===== src/rtl/gpio_access_arbiter.sv =====
// Round-robin arbiter sharing one GPIO bank: owns the data/direction shadow registers and
// serialises masked read/write transactions. Optional owner lock enabled by GPIO_ARB_LOCK_EN.
module gpio_access_arbiter #(
   parameter  int WIDTH         = 16,
   parameter  int NREQ          = 4,
   parameter  int SETTLE_CYCLES = 2,
   localparam int IDW           = (NREQ > 1) ? $clog2(NREQ) : 1
) (
   input  logic                  clk,
   input  logic                  reset,
   input  logic [NREQ-1:0]       req_valid,
   input  logic [NREQ-1:0]       req_write,
   input  logic [NREQ-1:0]       req_dir,
   input  logic [NREQ*WIDTH-1:0] req_mask,
   input  logic [NREQ*WIDTH-1:0] req_wdata,
`ifdef GPIO_ARB_LOCK_EN
   input  logic [NREQ-1:0]       req_lock,
`endif
   output logic [NREQ-1:0]       req_ready,
   output logic                  rsp_valid,
   output logic [IDW-1:0]        rsp_id,
   output logic [WIDTH-1:0]      rsp_rdata,
   output logic [WIDTH-1:0]      gpio_data,
   output logic [WIDTH-1:0]      gpio_dir,
   input  logic [WIDTH-1:0]      gpio_rd
);

   typedef enum logic [1:0] {
      ST_IDLE   = 2'd0,
      ST_GRANT  = 2'd1,
      ST_SETTLE = 2'd2,
      ST_RESP   = 2'd3
   } state_t;

   state_t            state_q, state_d;
   logic [IDW-1:0]    ptr_q, ptr_d;
   logic [IDW-1:0]    id_q, id_d;
   logic              wr_q, wr_d;
   logic              dir_q, dir_d;
   logic [WIDTH-1:0]  mask_q, mask_d;
   logic [WIDTH-1:0]  wdata_q, wdata_d;
   logic [3:0]        cnt_q, cnt_d;
   logic [NREQ-1:0]   req_ready_q, req_ready_d;
   logic              rsp_valid_q, rsp_valid_d;
   logic [IDW-1:0]    rsp_id_q, rsp_id_d;
   logic [WIDTH-1:0]  rsp_rdata_q, rsp_rdata_d;
   logic [WIDTH-1:0]  gpio_data_q, gpio_data_d;
   logic [WIDTH-1:0]  gpio_dir_q, gpio_dir_d;
   logic [NREQ-1:0]   elig_s;
   logic [IDW-1:0]    win_s;
`ifdef GPIO_ARB_LOCK_EN
   logic              lock_q, lock_d;
   logic [IDW-1:0]    owner_q, owner_d;
   logic [NREQ-1:0]   owner_oh_s;
`endif

   function automatic logic [WIDTH-1:0] masked_merge(input logic [WIDTH-1:0] old_val,
                                                     input logic [WIDTH-1:0] new_val,
                                                     input logic [WIDTH-1:0] mask);
      return (old_val & ~mask) | (new_val & mask);
   endfunction

   // Scanning downwards lets the nearest requester after ptr overwrite farther ones.
   function automatic logic [IDW-1:0] rr_pick(input logic [NREQ-1:0] vld,
                                              input logic [IDW-1:0]  ptr);
      logic [IDW-1:0] pick;
      logic [IDW-1:0] idx;
      pick = ptr;
      for (int k = NREQ; k >= 1; k--) begin
         idx  = IDW'((int'(ptr) + k) % NREQ);
         pick = vld[idx] ? idx : pick;
      end
      return pick;
   endfunction

   // Eligible requesters and round-robin winner.
   always_comb begin
`ifdef GPIO_ARB_LOCK_EN
      owner_oh_s          = {NREQ{1'b0}};
      owner_oh_s[owner_q] = 1'b1;
      elig_s              = lock_q ? (req_valid & owner_oh_s) : req_valid;
`else
      elig_s              = req_valid;
`endif
      win_s = rr_pick(elig_s, ptr_q);
   end

   // Transaction FSM next-state and registered-output logic.
   always_comb begin
      state_d     = state_q;
      ptr_d       = ptr_q;
      id_d        = id_q;
      wr_d        = wr_q;
      dir_d       = dir_q;
      mask_d      = mask_q;
      wdata_d     = wdata_q;
      cnt_d       = cnt_q;
      req_ready_d = {NREQ{1'b0}};
      rsp_valid_d = 1'b0;
      rsp_id_d    = rsp_id_q;
      rsp_rdata_d = rsp_rdata_q;
      gpio_data_d = gpio_data_q;
      gpio_dir_d  = gpio_dir_q;
`ifdef GPIO_ARB_LOCK_EN
      lock_d      = lock_q;
      owner_d     = owner_q;
`endif
      case (state_q)
         ST_IDLE: begin
            if (|elig_s) begin
               id_d               = win_s;
               ptr_d              = win_s;
               wr_d               = req_write[win_s];
               dir_d              = req_dir[win_s];
               mask_d             = req_mask[int'(win_s)*WIDTH +: WIDTH];
               wdata_d            = req_wdata[int'(win_s)*WIDTH +: WIDTH];
               req_ready_d[win_s] = 1'b1;
`ifdef GPIO_ARB_LOCK_EN
               // While locked only the owner can win, so this both takes and releases the lock.
               lock_d             = req_lock[win_s];
               owner_d            = win_s;
`endif
               state_d            = ST_GRANT;
            end else begin
               state_d = ST_IDLE;
            end
         end
         ST_GRANT: begin
            if (wr_q) begin
               if (dir_q) begin
                  gpio_dir_d  = masked_merge(gpio_dir_q, wdata_q, mask_q);
                  rsp_rdata_d = masked_merge(gpio_dir_q, wdata_q, mask_q);
               end else begin
                  gpio_data_d = masked_merge(gpio_data_q, wdata_q, mask_q);
                  rsp_rdata_d = masked_merge(gpio_data_q, wdata_q, mask_q);
               end
               rsp_valid_d = 1'b1;
               rsp_id_d    = id_q;
               state_d     = ST_RESP;
            end else if (dir_q) begin
               rsp_rdata_d = gpio_dir_q;
               rsp_valid_d = 1'b1;
               rsp_id_d    = id_q;
               state_d     = ST_RESP;
            end else begin
               cnt_d   = 4'(SETTLE_CYCLES - 1);
               state_d = ST_SETTLE;
            end
         end
         ST_SETTLE: begin
            if (cnt_q == 4'd0) begin
               rsp_rdata_d = gpio_rd;
               rsp_valid_d = 1'b1;
               rsp_id_d    = id_q;
               state_d     = ST_RESP;
            end else begin
               cnt_d   = cnt_q - 4'd1;
               state_d = ST_SETTLE;
            end
         end
         ST_RESP: begin
            state_d = ST_IDLE;
         end
         default: begin
            state_d = ST_IDLE;
         end
      endcase
   end

   // State and output registers.
   always_ff @(posedge clk or negedge reset) begin
      if (!reset) begin
         state_q     <= ST_IDLE;
         ptr_q       <= IDW'(NREQ - 1);
         id_q        <= {IDW{1'b0}};
         wr_q        <= 1'b0;
         dir_q       <= 1'b0;
         mask_q      <= {WIDTH{1'b0}};
         wdata_q     <= {WIDTH{1'b0}};
         cnt_q       <= 4'd0;
         req_ready_q <= {NREQ{1'b0}};
         rsp_valid_q <= 1'b0;
         rsp_id_q    <= {IDW{1'b0}};
         rsp_rdata_q <= {WIDTH{1'b0}};
         gpio_data_q <= {WIDTH{1'b0}};
         gpio_dir_q  <= {WIDTH{1'b0}};
`ifdef GPIO_ARB_LOCK_EN
         lock_q      <= 1'b0;
         owner_q     <= {IDW{1'b0}};
`endif
      end else begin
         state_q     <= state_d;
         ptr_q       <= ptr_d;
         id_q        <= id_d;
         wr_q        <= wr_d;
         dir_q       <= dir_d;
         mask_q      <= mask_d;
         wdata_q     <= wdata_d;
         cnt_q       <= cnt_d;
         req_ready_q <= req_ready_d;
         rsp_valid_q <= rsp_valid_d;
         rsp_id_q    <= rsp_id_d;
         rsp_rdata_q <= rsp_rdata_d;
         gpio_data_q <= gpio_data_d;
         gpio_dir_q  <= gpio_dir_d;
`ifdef GPIO_ARB_LOCK_EN
         lock_q      <= lock_d;
         owner_q     <= owner_d;
`endif
      end
   end

   assign req_ready = req_ready_q;
   assign rsp_valid = rsp_valid_q;
   assign rsp_id    = rsp_id_q;
   assign rsp_rdata = rsp_rdata_q;
   assign gpio_data = gpio_data_q;
   assign gpio_dir  = gpio_dir_q;

endmodule


===== config.mk =====
export PLATFORM = ihp-sg13g2
export DESIGN_NAME = gpio_access_arbiter
export DESIGN_NICKNAME = d
export VERILOG_FILES = /design/src/rtl/gpio_access_arbiter.sv
export SDC_FILE = /design/constraint.sdc
export NUM_CORES = 1
export LEC_CHECK = 0
export ABC_AREA = 1
export BUFFER_PORTS_ARGS = -buffer_cell sg13g2_buf_2
export CAP_MARGIN = 20
export CORE_MARGIN = 17
export CORE_UTILIZATION = 40
export CTS_CLUSTER_DIAMETER = 50
export DETAILED_ROUTE_END_ITERATION = 10
export GPL_ROUTABILITY_DRIVEN = 0
export GPL_TIMING_DRIVEN = 0
export PLACE_DENSITY = 0.71
export SYNTH_ARGS = -nofsm -noshare
export SYNTH_HDL_FRONTEND = slang
export SYNTH_SLANG_ARGS = --single-unit

===== constraint.sdc =====
create_clock -name clk -period 1.6 [get_ports clk]
set_input_delay 0.32 -clock clk [delete_from_list [all_inputs] [get_ports clk]]
set_output_delay 0.32 -clock clk [all_outputs]
set_load 0.03 [all_outputs]

==> results_dict.tcl, run 1 <==
set metrics [dict create \
    port_buffers 212 \
    clock-sinks 99 \
    finalCritPeriodShare_pct 100 \
    start_kind "flip-flop" \
    ys_types 29 \
    critPathBufInv 4 \
    area_growth_pct 38.2 \
    die_y_um 198 \
    max-slew-margin-rel_pct 87.6 \
    dpl_cell_area_mm2 0.0131 \
    fin_setup_tns_ps -1.61 \
    grt_setup_unrepaired "yes" \
    clk_latency_ps 300 \
    drt_iter0_markers 394 \
    routed_wl_um 33400 \
    fmax_ghz 0.624 \
    cts_tree "done" \
    n_antenna_cell 0 \
    root_buffer "buf_8" \
    syn_nets 908 \
    crit_path_start "ptr_q[0]$_DFFE_PN1P_" \
    ant_nets 0 \
    fin_crit_ps 1600 \
    cp-end-kind "flip-flop" \
    hp-class "in -> reg" \
    grt_max_degree 17 \
    grt_pass1_wl_um 48200 \
    yosys_warnings 1 \
    drv_fanout 1 \
    grt.overflow.total 0 \
    failed_checks "fanout limit, setup timing" \
    die_w_um 198 \
    finalNonFillerCells 1084 \
    ios 213 \
    drv_slew 0 \
    cp.arrival_ps 1780 \
    max_cap_viol_count 0 \
    slowest_stage "dfrbpq_2" \
    dieArea_mm2 0.0391 \
    num_rows 42 \
    path_class "reg -> reg" \
    start_util_pct 41.4 \
    numCtsBuffers 17 \
    ys_ff_latch 99 \
    setup_viol 1 \
    core_area_mm2 0.0259 \
    path_cells "buf_8 -> xor2_1 -> nor2_1 -> o21ai_1 -> a21oi_2 -> buf_8 -> buf_16 -> buf_2 -> nand3_1 -> nand3_1 -> nor2b_1 -> nor2b_1" \
    post-route-util_pct 57.2 \
    dr.pass1.iters 5 \
    layout-drive-gt1-share_pct 32.6 \
    syn_inst 750 \
    final_hold_viol_count 0 \
    ctsHoldBuffers 0 \
    worstPathRequired_ps 1780 \
    tightest_slew_ps 310 \
    antenna_found_initial 0 \
    reg2reg_from "ptr_q[0]$_DFFE_PN1P_" \
    status "finished with violations" \
    drc_errors 0 \
    nNetsFinal 1231 \
    cts_buffer_depth 2 \
    cp_max_fo 7 \
    nWellTaps 0 \
    clk_pin_slew_ps 30 \
    placed_cells 1026 \
    min_from "gpio_rd[12]" \
    syn_area_mm2 0.0107 \
    setup_ws_ps -1.61 \
    crit_family "simple AND/OR/NAND/NOR gates" \
    grt_pass1_vias 6643 \
    avgRoutedWirePerCell_um 30.8 \
    grt_usage_pct 11.2 \
    slowest_delay_ps 200 \
    fill_cells 1423 \
    detailed_place_hpwl_um 26700 \
    postSynthAreaPerCell_um2 14.3 \
    dr_total_vias 6555 \
    seq_area_frac_synth_pct 45.2 \
    viasPerCell 6.05 \
    finalClockSkew_ps 4.10 \
    ctsHtreeMaxLevel 4 \
    fin_area_mm2 0.0148 \
]
## worst paths after layout
kind | endpoint | slack [ps] | cells past startpoint
worst max-delay path | mask_q[7]$_DFFE_PN0P_ | -2 | 12
worst min-delay path | rsp_rdata[12]$_DFFE_PN0P_ | 230 | 3
max in group asynchronous | rsp_rdata[0]$_DFFE_PN0P_ | 530 | 5
min in group asynchronous | rsp_rdata[4]$_DFFE_PN0P_ | 370 | 2
worst max register to register | mask_q[7]$_DFFE_PN0P_ | -2 | 12
worst min register to register | cnt_q[3]$_DFFE_PN0P_ | 270 | 2
## state kept, by name (all words and copies together), names as in the netlist
register	count
gpio_data	16
gpio_dir	16
mask_q	16
rsp_rdata	16
wdata_q	16
cnt_q	4
req_ready	4
id_q	2
ptr_q	2
rsp_id	2
state_q	2
dir_q	1
rsp_valid	1
wr_q	1
## timing repair
action                                  in CTS  in global routing
resized for setup                           59                 56
endpoints found under the setup margin      64                 56
cloned                                       0                  0
pin swaps                                   14                 30
setup buffers                                9                 23
## area by class of cell
type,count,area (um2),share of cell area [%]
multi-input combinational,537,5020,33.8
clock inverter,13,70.8,0.477
timing repair buffer,308,3200,21.6
clock buffer,17,749,5.06
sequential,99,4850,32.7
buffer,43,553,3.73
inverter,67,376,2.53
## cells by family (layout without fill, tap and decap cells)
kind of cell,count (synthesis),count (layout),synth area share [%]
AND/OR/NAND/NOR,357,357,28.6
AO/OA/AOI/OAI,176,176,16.6
buffers and inverters,114,448,8.91
flip-flops,99,99,45.2
XOR/XNOR,2,2,0.271
multiplexers,2,2,0.338
## Yosys cell counts
| master | number | area share, % |
|---|---|---|
| a21o_1 | 19 | 2.2 |
| a21oi_1 | 45 | 3.8 |
| a21oi_2 | 11 | 1.5 |
| a22oi_1 | 33 | 3.3 |
| and2_1 | 1 | 0.085 |
| buf_1 | 18 | 1.2 |
| buf_16 | 1 | 0.42 |
| buf_2 | 15 | 1.3 |
| buf_4 | 4 | 0.54 |
| buf_8 | 9 | 2.0 |
| dfrbpq_1 | 99 | 45 |
| inv_1 | 64 | 3.2 |
| inv_2 | 2 | 0.14 |
| inv_4 | 1 | 0.10 |
| mux2_1 | 2 | 0.34 |
| nand2_1 | 116 | 7.8 |
| nand2_2 | 5 | 0.51 |
| nand2b_1 | 35 | 3.0 |
| nand3_1 | 107 | 9.0 |
| nand4_1 | 1 | 0.10 |
| nor2_1 | 11 | 0.74 |
| nor2_2 | 8 | 0.81 |
| nor2b_1 | 59 | 5.0 |
| nor2b_2 | 10 | 1.2 |
| nor3_1 | 3 | 0.25 |
| nor4_1 | 1 | 0.10 |
| o21ai_1 | 68 | 5.8 |
| xnor2_1 | 1 | 0.14 |
| xor2_1 | 1 | 0.14 |
## worst reg2reg max path, stage by stage (launching register included)
cell      delay (ps)
dfrbpq_2         200
buf_8             90
xor2_1           140
nor2_1            70
o21ai_1          150
a21oi_2          130
buf_8            110
buf_16            70
buf_2            110
nand3_1           60
nand3_1          180
nor2b_1          120
nor2b_1           50
## layout by cell type (no fill, tap or decap)
cell type	count
inv_4	1
buf_1	79
xnor2_1	1
and2_1	1
dfrbpq_2	1
inv_2	3
mux2_1	2
buf_8	21
nor2_1	9
buf_4	5
o21ai_1	68
nor2b_2	18
nor2_2	10
nor4_1	1
xor2_1	1
nand2_2	18
buf_16	27
buf_2	236
a22oi_1	33
nor3_1	3
nand2b_1	35
nand3_1	107
a21oi_1	43
a21o_1	19
inv_1	76
nand4_1	1
nand2_1	103
dfrbpq_1	98
a21oi_2	13
nor2b_1	51
## metrics by stage
step           setup slack, ps  hold slack (ps)
2_1_floorplan              278              249
3_3_place_gp              -253              267
3_5_place_dp              -552              265
4_1_cts                   14.3              208
5_1_grt                  -95.8              215
6_report                 -1.61              233
## routing by layer
metal | vias up | track usage [%] | wire, um
Metal1 | 3242 | - | -
Metal2 | 3038 | 24.6 | 15100
Metal3 | 270 | 20.2 | 16600
Metal4 | 5 | 0.226 | 1650
Metal5 | - | 0 | 55
Power of run 1 is not shown: default switching activity piles up to over one toggle a cycle in this logic, so the estimate is an artifact.
==> run 2, diff against run 1 <==
Settings changed: CORE_UTILIZATION 40 to 53, PLACE_DENSITY 0.71 to 0.89.
==> run 2 against run 1 <==
  * The flow still finishes with violations (fanout limit, setup timing)
  * First-iteration DRC count increased by 77%
  * Final cell count increased by 0.28%
  * Final area increased by 2.0%
  * Non-clock buffer count increased by 3
  * Maximum frequency decreased by 6.3%
  * Count of clock-buffer cells in the layout unchanged
  * Core utilization increased by 19 points
  * Die area decreased by 21%
  * Global-route usage increased by 2.4 points
  * Clock skew increased by 3.1 ps
  * Critical path type unchanged
  * Largest cell class unchanged
==> results_dict.tcl, run 2 (synthesized netlist as in run 1, its figures left out) <==
set metrics [dict create \
    reg2reg_slack_ps -110 \
    metal4_usage_pct 0.407 \
    min_from "gpio_rd[14]" \
    fmax_ghz 0.585 \
    final_hold_viol_count 0 \
    num_rows 37 \
    finalClockSkew_ps 7.21 \
    ctsHtreeMaxLevel 4 \
    start_kind "flip-flop" \
    cts_tree "done" \
    die_y_um 176 \
    viasPerCell 6.53 \
    area_growth_pct 40.9 \
    final_cell_mix "buf_2, nand3_1, dfrbpq_1" \
    reg2reg_from "ptr_q[0]$_DFFE_PN1P_" \
    status "finished with violations" \
    cp.arrival_ps 1890 \
    grt_setup_unrepaired "yes" \
    path_class "reg -> reg" \
    dr_total_vias 7101 \
    worstPathRequired_ps 1780 \
    clk_latency_ps 300 \
    grt_use_metal2_pct 32.1 \
    dieArea_mm2 0.0311 \
    start_util_pct 54.2 \
    routed_wl_um 34700 \
    ios 213 \
    grt.overflow.total 0 \
    use_metal3_pct 22.7 \
    grt_max_degree 17 \
    setup_ws_ps -109 \
    fill_cells 794 \
    die_w_um 176 \
    multi_input_area_mm2 0.00514 \
    cp-end-kind "flip-flop" \
    globalRoute.busiestLayer "Metal2" \
    nWellTaps 0 \
    layout_commonest_cell "buf_2" \
    grt_usage_pct 13.6 \
    grt_pass1_vias 6625 \
    cp_max_fo 8 \
    setup_viol 31 \
    fin_setup_tns_ps -1600 \
    cts_buffer_depth 2 \
    hp-class "in -> reg" \
    seqCellArea_mm2 0.00485 \
    n_antenna_cell 0 \
    layout-drive-gt1-share_pct 35.3 \
    drc_errors 0 \
    grt_pass1_wl_um 46800 \
    failed_checks "fanout limit, setup timing" \
    post-route-util_pct 76.3 \
    port_buffers 212 \
    clock-sinks 99 \
    max_cap_viol_count 0 \
    detailed_place_hpwl_um 25100 \
    drv_fanout 1 \
    drt_iter0_markers 698 \
    avgRoutedWirePerCell_um 31.9 \
    finalCritPeriodShare_pct 107 \
    fin_crit_ps 1710 \
    clk_pin_slew_ps 30 \
    core_area_mm2 0.0198 \
    min_path_cells 3 \
    ant_nets 0 \
    antenna_found_initial 0 \
    numCtsBuffers 17 \
    nNetsFinal 1234 \
    ff2ff_path_depth 18 \
    drv_slew 0 \
    tightest_slew_ps 279 \
    rr_endpoint "wdata_q[2]$_DFFE_PN0P_" \
    root_buffer "buf_8" \
    min_to "rsp_rdata[14]$_DFFE_PN0P_" \
    max-slew-margin-rel_pct 88.9 \
    dr.pass1.iters 5 \
]
[run 2: cell types whose count changed in the layout (fill, tap and decap cells not counted), sizes merged]
| cell | delta |
|---|---|
| buf | +3 |
[run 2: stage by stage]
stage	worst slack, ps	hold WS (ps)	cells	cell area, um2
after floorplan	278	249	750	10700
after global placement	-184	265	962	12700
after detailed placement	-532	265	1025	13100
after CTS	11.6	215	1064	14200
after global routing	-216	196	1087	15100
final	-109	235	1087	15100
[run 2: per-layer routing]
metal	part of all wire, %	up-vias	wire length [um]
Metal3	45	552	15600
Metal2	45	3284	15500
Metal1	-	3249	-
Metal5	0.20	-	69
Metal4	10	16	3560
[run 2: final cells by class]
class,instances,area share [%]
buffer,45,4.03
clock buffer,17,4.96
clock inverter,13,0.468
inverter,67,2.53
multi-input combinational,537,34.0
sequential,99,32.1
timing repair buffer,309,21.9
[run 2: worst max path at each step]
stage,start,endpoint,slack [ps],cells after the start
floorplan,req_valid[0],mask_q[0]$_DFFE_PN0P_,280,15
global placement,reset,rsp_rdata[11]$_DFFE_PN0P_,-180,1
detailed placement,ptr_q[0]$_DFFE_PN1P_,wdata_q[12]$_DFFE_PN0P_,-530,17
CTS,wr_q$_DFFE_PN0P_,gpio_data[9]$_DFFE_PN0P_,10,9
global route,ptr_q[0]$_DFFE_PN1P_,wdata_q[6]$_DFFE_PN0P_,-220,17
finish,ptr_q[0]$_DFFE_PN1P_,wdata_q[2]$_DFFE_PN0P_,-110,18
[run 2: worst max-delay path, cell delays in order (launching register included)]
cell and delay, ps:
dfrbpq_2 190, buf_8 90, nand2_1 70, nand2_2 110, nor2_2 100, nor2_2 60, nand2_2 60, nand2_2 70
nand2_2 50, nand2_2 90, buf_8 110, nor2_2 120, buf_8 130, buf_16 80, buf_2 80, nand2_2 40
nand3_1 50, nor2b_1 40, nor2b_1 50
[run 2: repair_timing]
item	in CTS	in global routing
gates resized for setup	55	102
setup endpoints to repair	42	65
pin swaps	15	31
hold buffers	0	0
endpoints found under the hold margin	0	0
setup buffers	10	24
Power of run 2 is left out for the same reason.
==> run 3, diff against run 2 <==
Settings changed: CORE_MARGIN 17 to 20.
==> run 3 against run 2 <==
  * The flow still finishes with violations (fanout limit, setup timing)
  * Critical path type unchanged
  * Sequential share of layout area up 0.68 points
  * Critical path depth down 3
  * Die area up 6.9%
  * Register-to-register slack worse by 80 ps
  * Largest cell class unchanged
  * Final area down 2.0%
  * Maximum frequency down 4.5%
  * Final cell count unchanged
  * First-iteration DRC count down 10%
==> results_dict.tcl, run 3 (synthesized netlist as in run 1, its figures left out) <==
set metrics [dict create \
    root_buffer "buf_8" \
    grt_usage_pct 13.1 \
    dpl_cell_area_mm2 0.0131 \
    start_util_pct 55.5 \
    worstPathRequired_ps 1780 \
    finalClockSkew_ps 13.4 \
    clk_latency_ps 300 \
    max_cap_viol_count 0 \
    final_hold_viol_count 0 \
    antenna_found_initial 0 \
    reg2reg_from "ptr_q[0]$_DFFE_PN1P_" \
    setup_ws_ps -190 \
    dr_total_vias 7008 \
    setup_viol 38 \
    dr.pass1.iters 5 \
    numCtsBuffers 17 \
    clk_pin_slew_ps 30 \
    die_y_um 182 \
    grt_pass1_vias 6679 \
    layout-drive-gt1-share_pct 32.8 \
    cp_max_fo 8 \
    preCtsSetupSlack_ps -546 \
    drv_slew 0 \
    final_cell_mix "buf_2, nand3_1, nand2_1" \
    avgRoutedWirePerCell_um 32.3 \
    min_path_cells 3 \
    path_cells "buf_8 -> xor2_1 -> nor2_1 -> o21ai_1 -> buf_1 -> nand2_1 -> nand2b_1 -> buf_8 -> nor2_2 -> buf_8 -> buf_16 -> nand2_2 -> nand3_1 -> nor2b_2 -> nor2b_2" \
    tightest_slew_ps 284 \
    nWellTaps 0 \
    min_from "gpio_rd[3]" \
    nNetsFinal 1234 \
    fin_area_mm2 0.0148 \
    port_buffers 212 \
    fmax_ghz 0.559 \
    layout_commonest_cell "buf_2" \
    grt_max_degree 17 \
    fin_crit_ps 1790 \
    die_w_um 182 \
    drt_iter0_markers 626 \
    hp-class "in -> reg" \
    crit_path_start "ptr_q[0]$_DFFE_PN1P_" \
    fin_setup_tns_ps -4140 \
    path_class "reg -> reg" \
    n_antenna_cell 0 \
    status "finished with violations" \
    failed_checks "fanout limit, setup timing" \
    slowest_delay_ps 200 \
    clock-sinks 99 \
    dieArea_mm2 0.0332 \
    grt_pass1_wl_um 48800 \
    cts_tree "done" \
    cp_common_cell "buf_8" \
    cp.arrival_ps 1970 \
    num_rows 36 \
    drv_fanout 1 \
    ff2ff_path_depth 15 \
    detailed_place_hpwl_um 26200 \
    post-route-util_pct 76.6 \
    cts_buffer_depth 2 \
    area_growth_pct 38.0 \
    ant_nets 0 \
    finalCritPeriodShare_pct 112 \
    routed_wl_um 35100 \
    cp-end-kind "flip-flop" \
    grt.overflow.total 0 \
    ctsHtreeMaxLevel 4 \
    grt_setup_unrepaired "yes" \
    viasPerCell 6.45 \
    max-slew-margin-rel_pct 88.7 \
    seqCellArea_mm2 0.00485 \
    fill_cells 806 \
    drc_errors 0 \
    slowest_stage "dfrbpq_2" \
    start_kind "flip-flop" \
    core_area_mm2 0.0193 \
    ios 213 \
    multi_input_area_mm2 0.00503 \
]
run 3: area by class of cell:
type / instances / area share [%]
Buffer: 45 / 4.07
Sequential cell: 99 / 32.8
Clock inverter: 13 / 0.478
Clock buffer: 17 / 5.06
Multi-Input combinational cell: 537 / 34.0
Timing Repair Buffer: 309 / 21.1
Inverter: 67 / 2.54
run 3: metrics by stage:
step / hold WS, ps / instances
6_report: 235 / 1087
5_1_grt: 208 / 1087
4_1_cts: 213 / 1064
3_5_place_dp: 269 / 1026
3_3_place_gp: 266 / 962
2_1_floorplan: 249 / 750
run 3: worst paths after layout:
path,end,slack [ps]
worst max-delay path,mask_q[11]$_DFFE_PN0P_,-190
worst min-delay path,rsp_rdata[3]$_DFFE_PN0P_,230
worst max register to register,mask_q[11]$_DFFE_PN0P_,-190
worst min register to register,cnt_q[3]$_DFFE_PN0P_,280
max in group asynchronous,gpio_data[11]$_DFFE_PN0P_,480
min in group asynchronous,rsp_id[0]$_DFFE_PN0P_,450
run 3: worst max-delay path, delay by kind of cell, from the launching register on:
kind,cells,cell delay [ps]
AOI/OAI and AO/OA,1,190
xor gates and xnor gates,1,160
buffers and inverters,5,480
DFF,1,200
and+or+nand+nor,8,620
run 3: layer usage:
metal | track usage, % | up-vias | wire length (um) | share of wire [%]
Metal5 | 0 | - | 44 | 0.13
Metal3 | 21.6 | 465 | 16100 | 46
Metal2 | 31.7 | 3296 | 15700 | 45
Metal4 | 0.472 | 2 | 3300 | 9.4
Metal1 | - | 3245 | - | -
run 3: what timing repair did:
item	4_1_cts	5_1_grt
hold buffers	0	0
setup endpoints to repair	67	49
gates resized for setup	58	60
setup buffers	10	23
pin swaps	14	30
Power of run 3 is left out for the same reason.
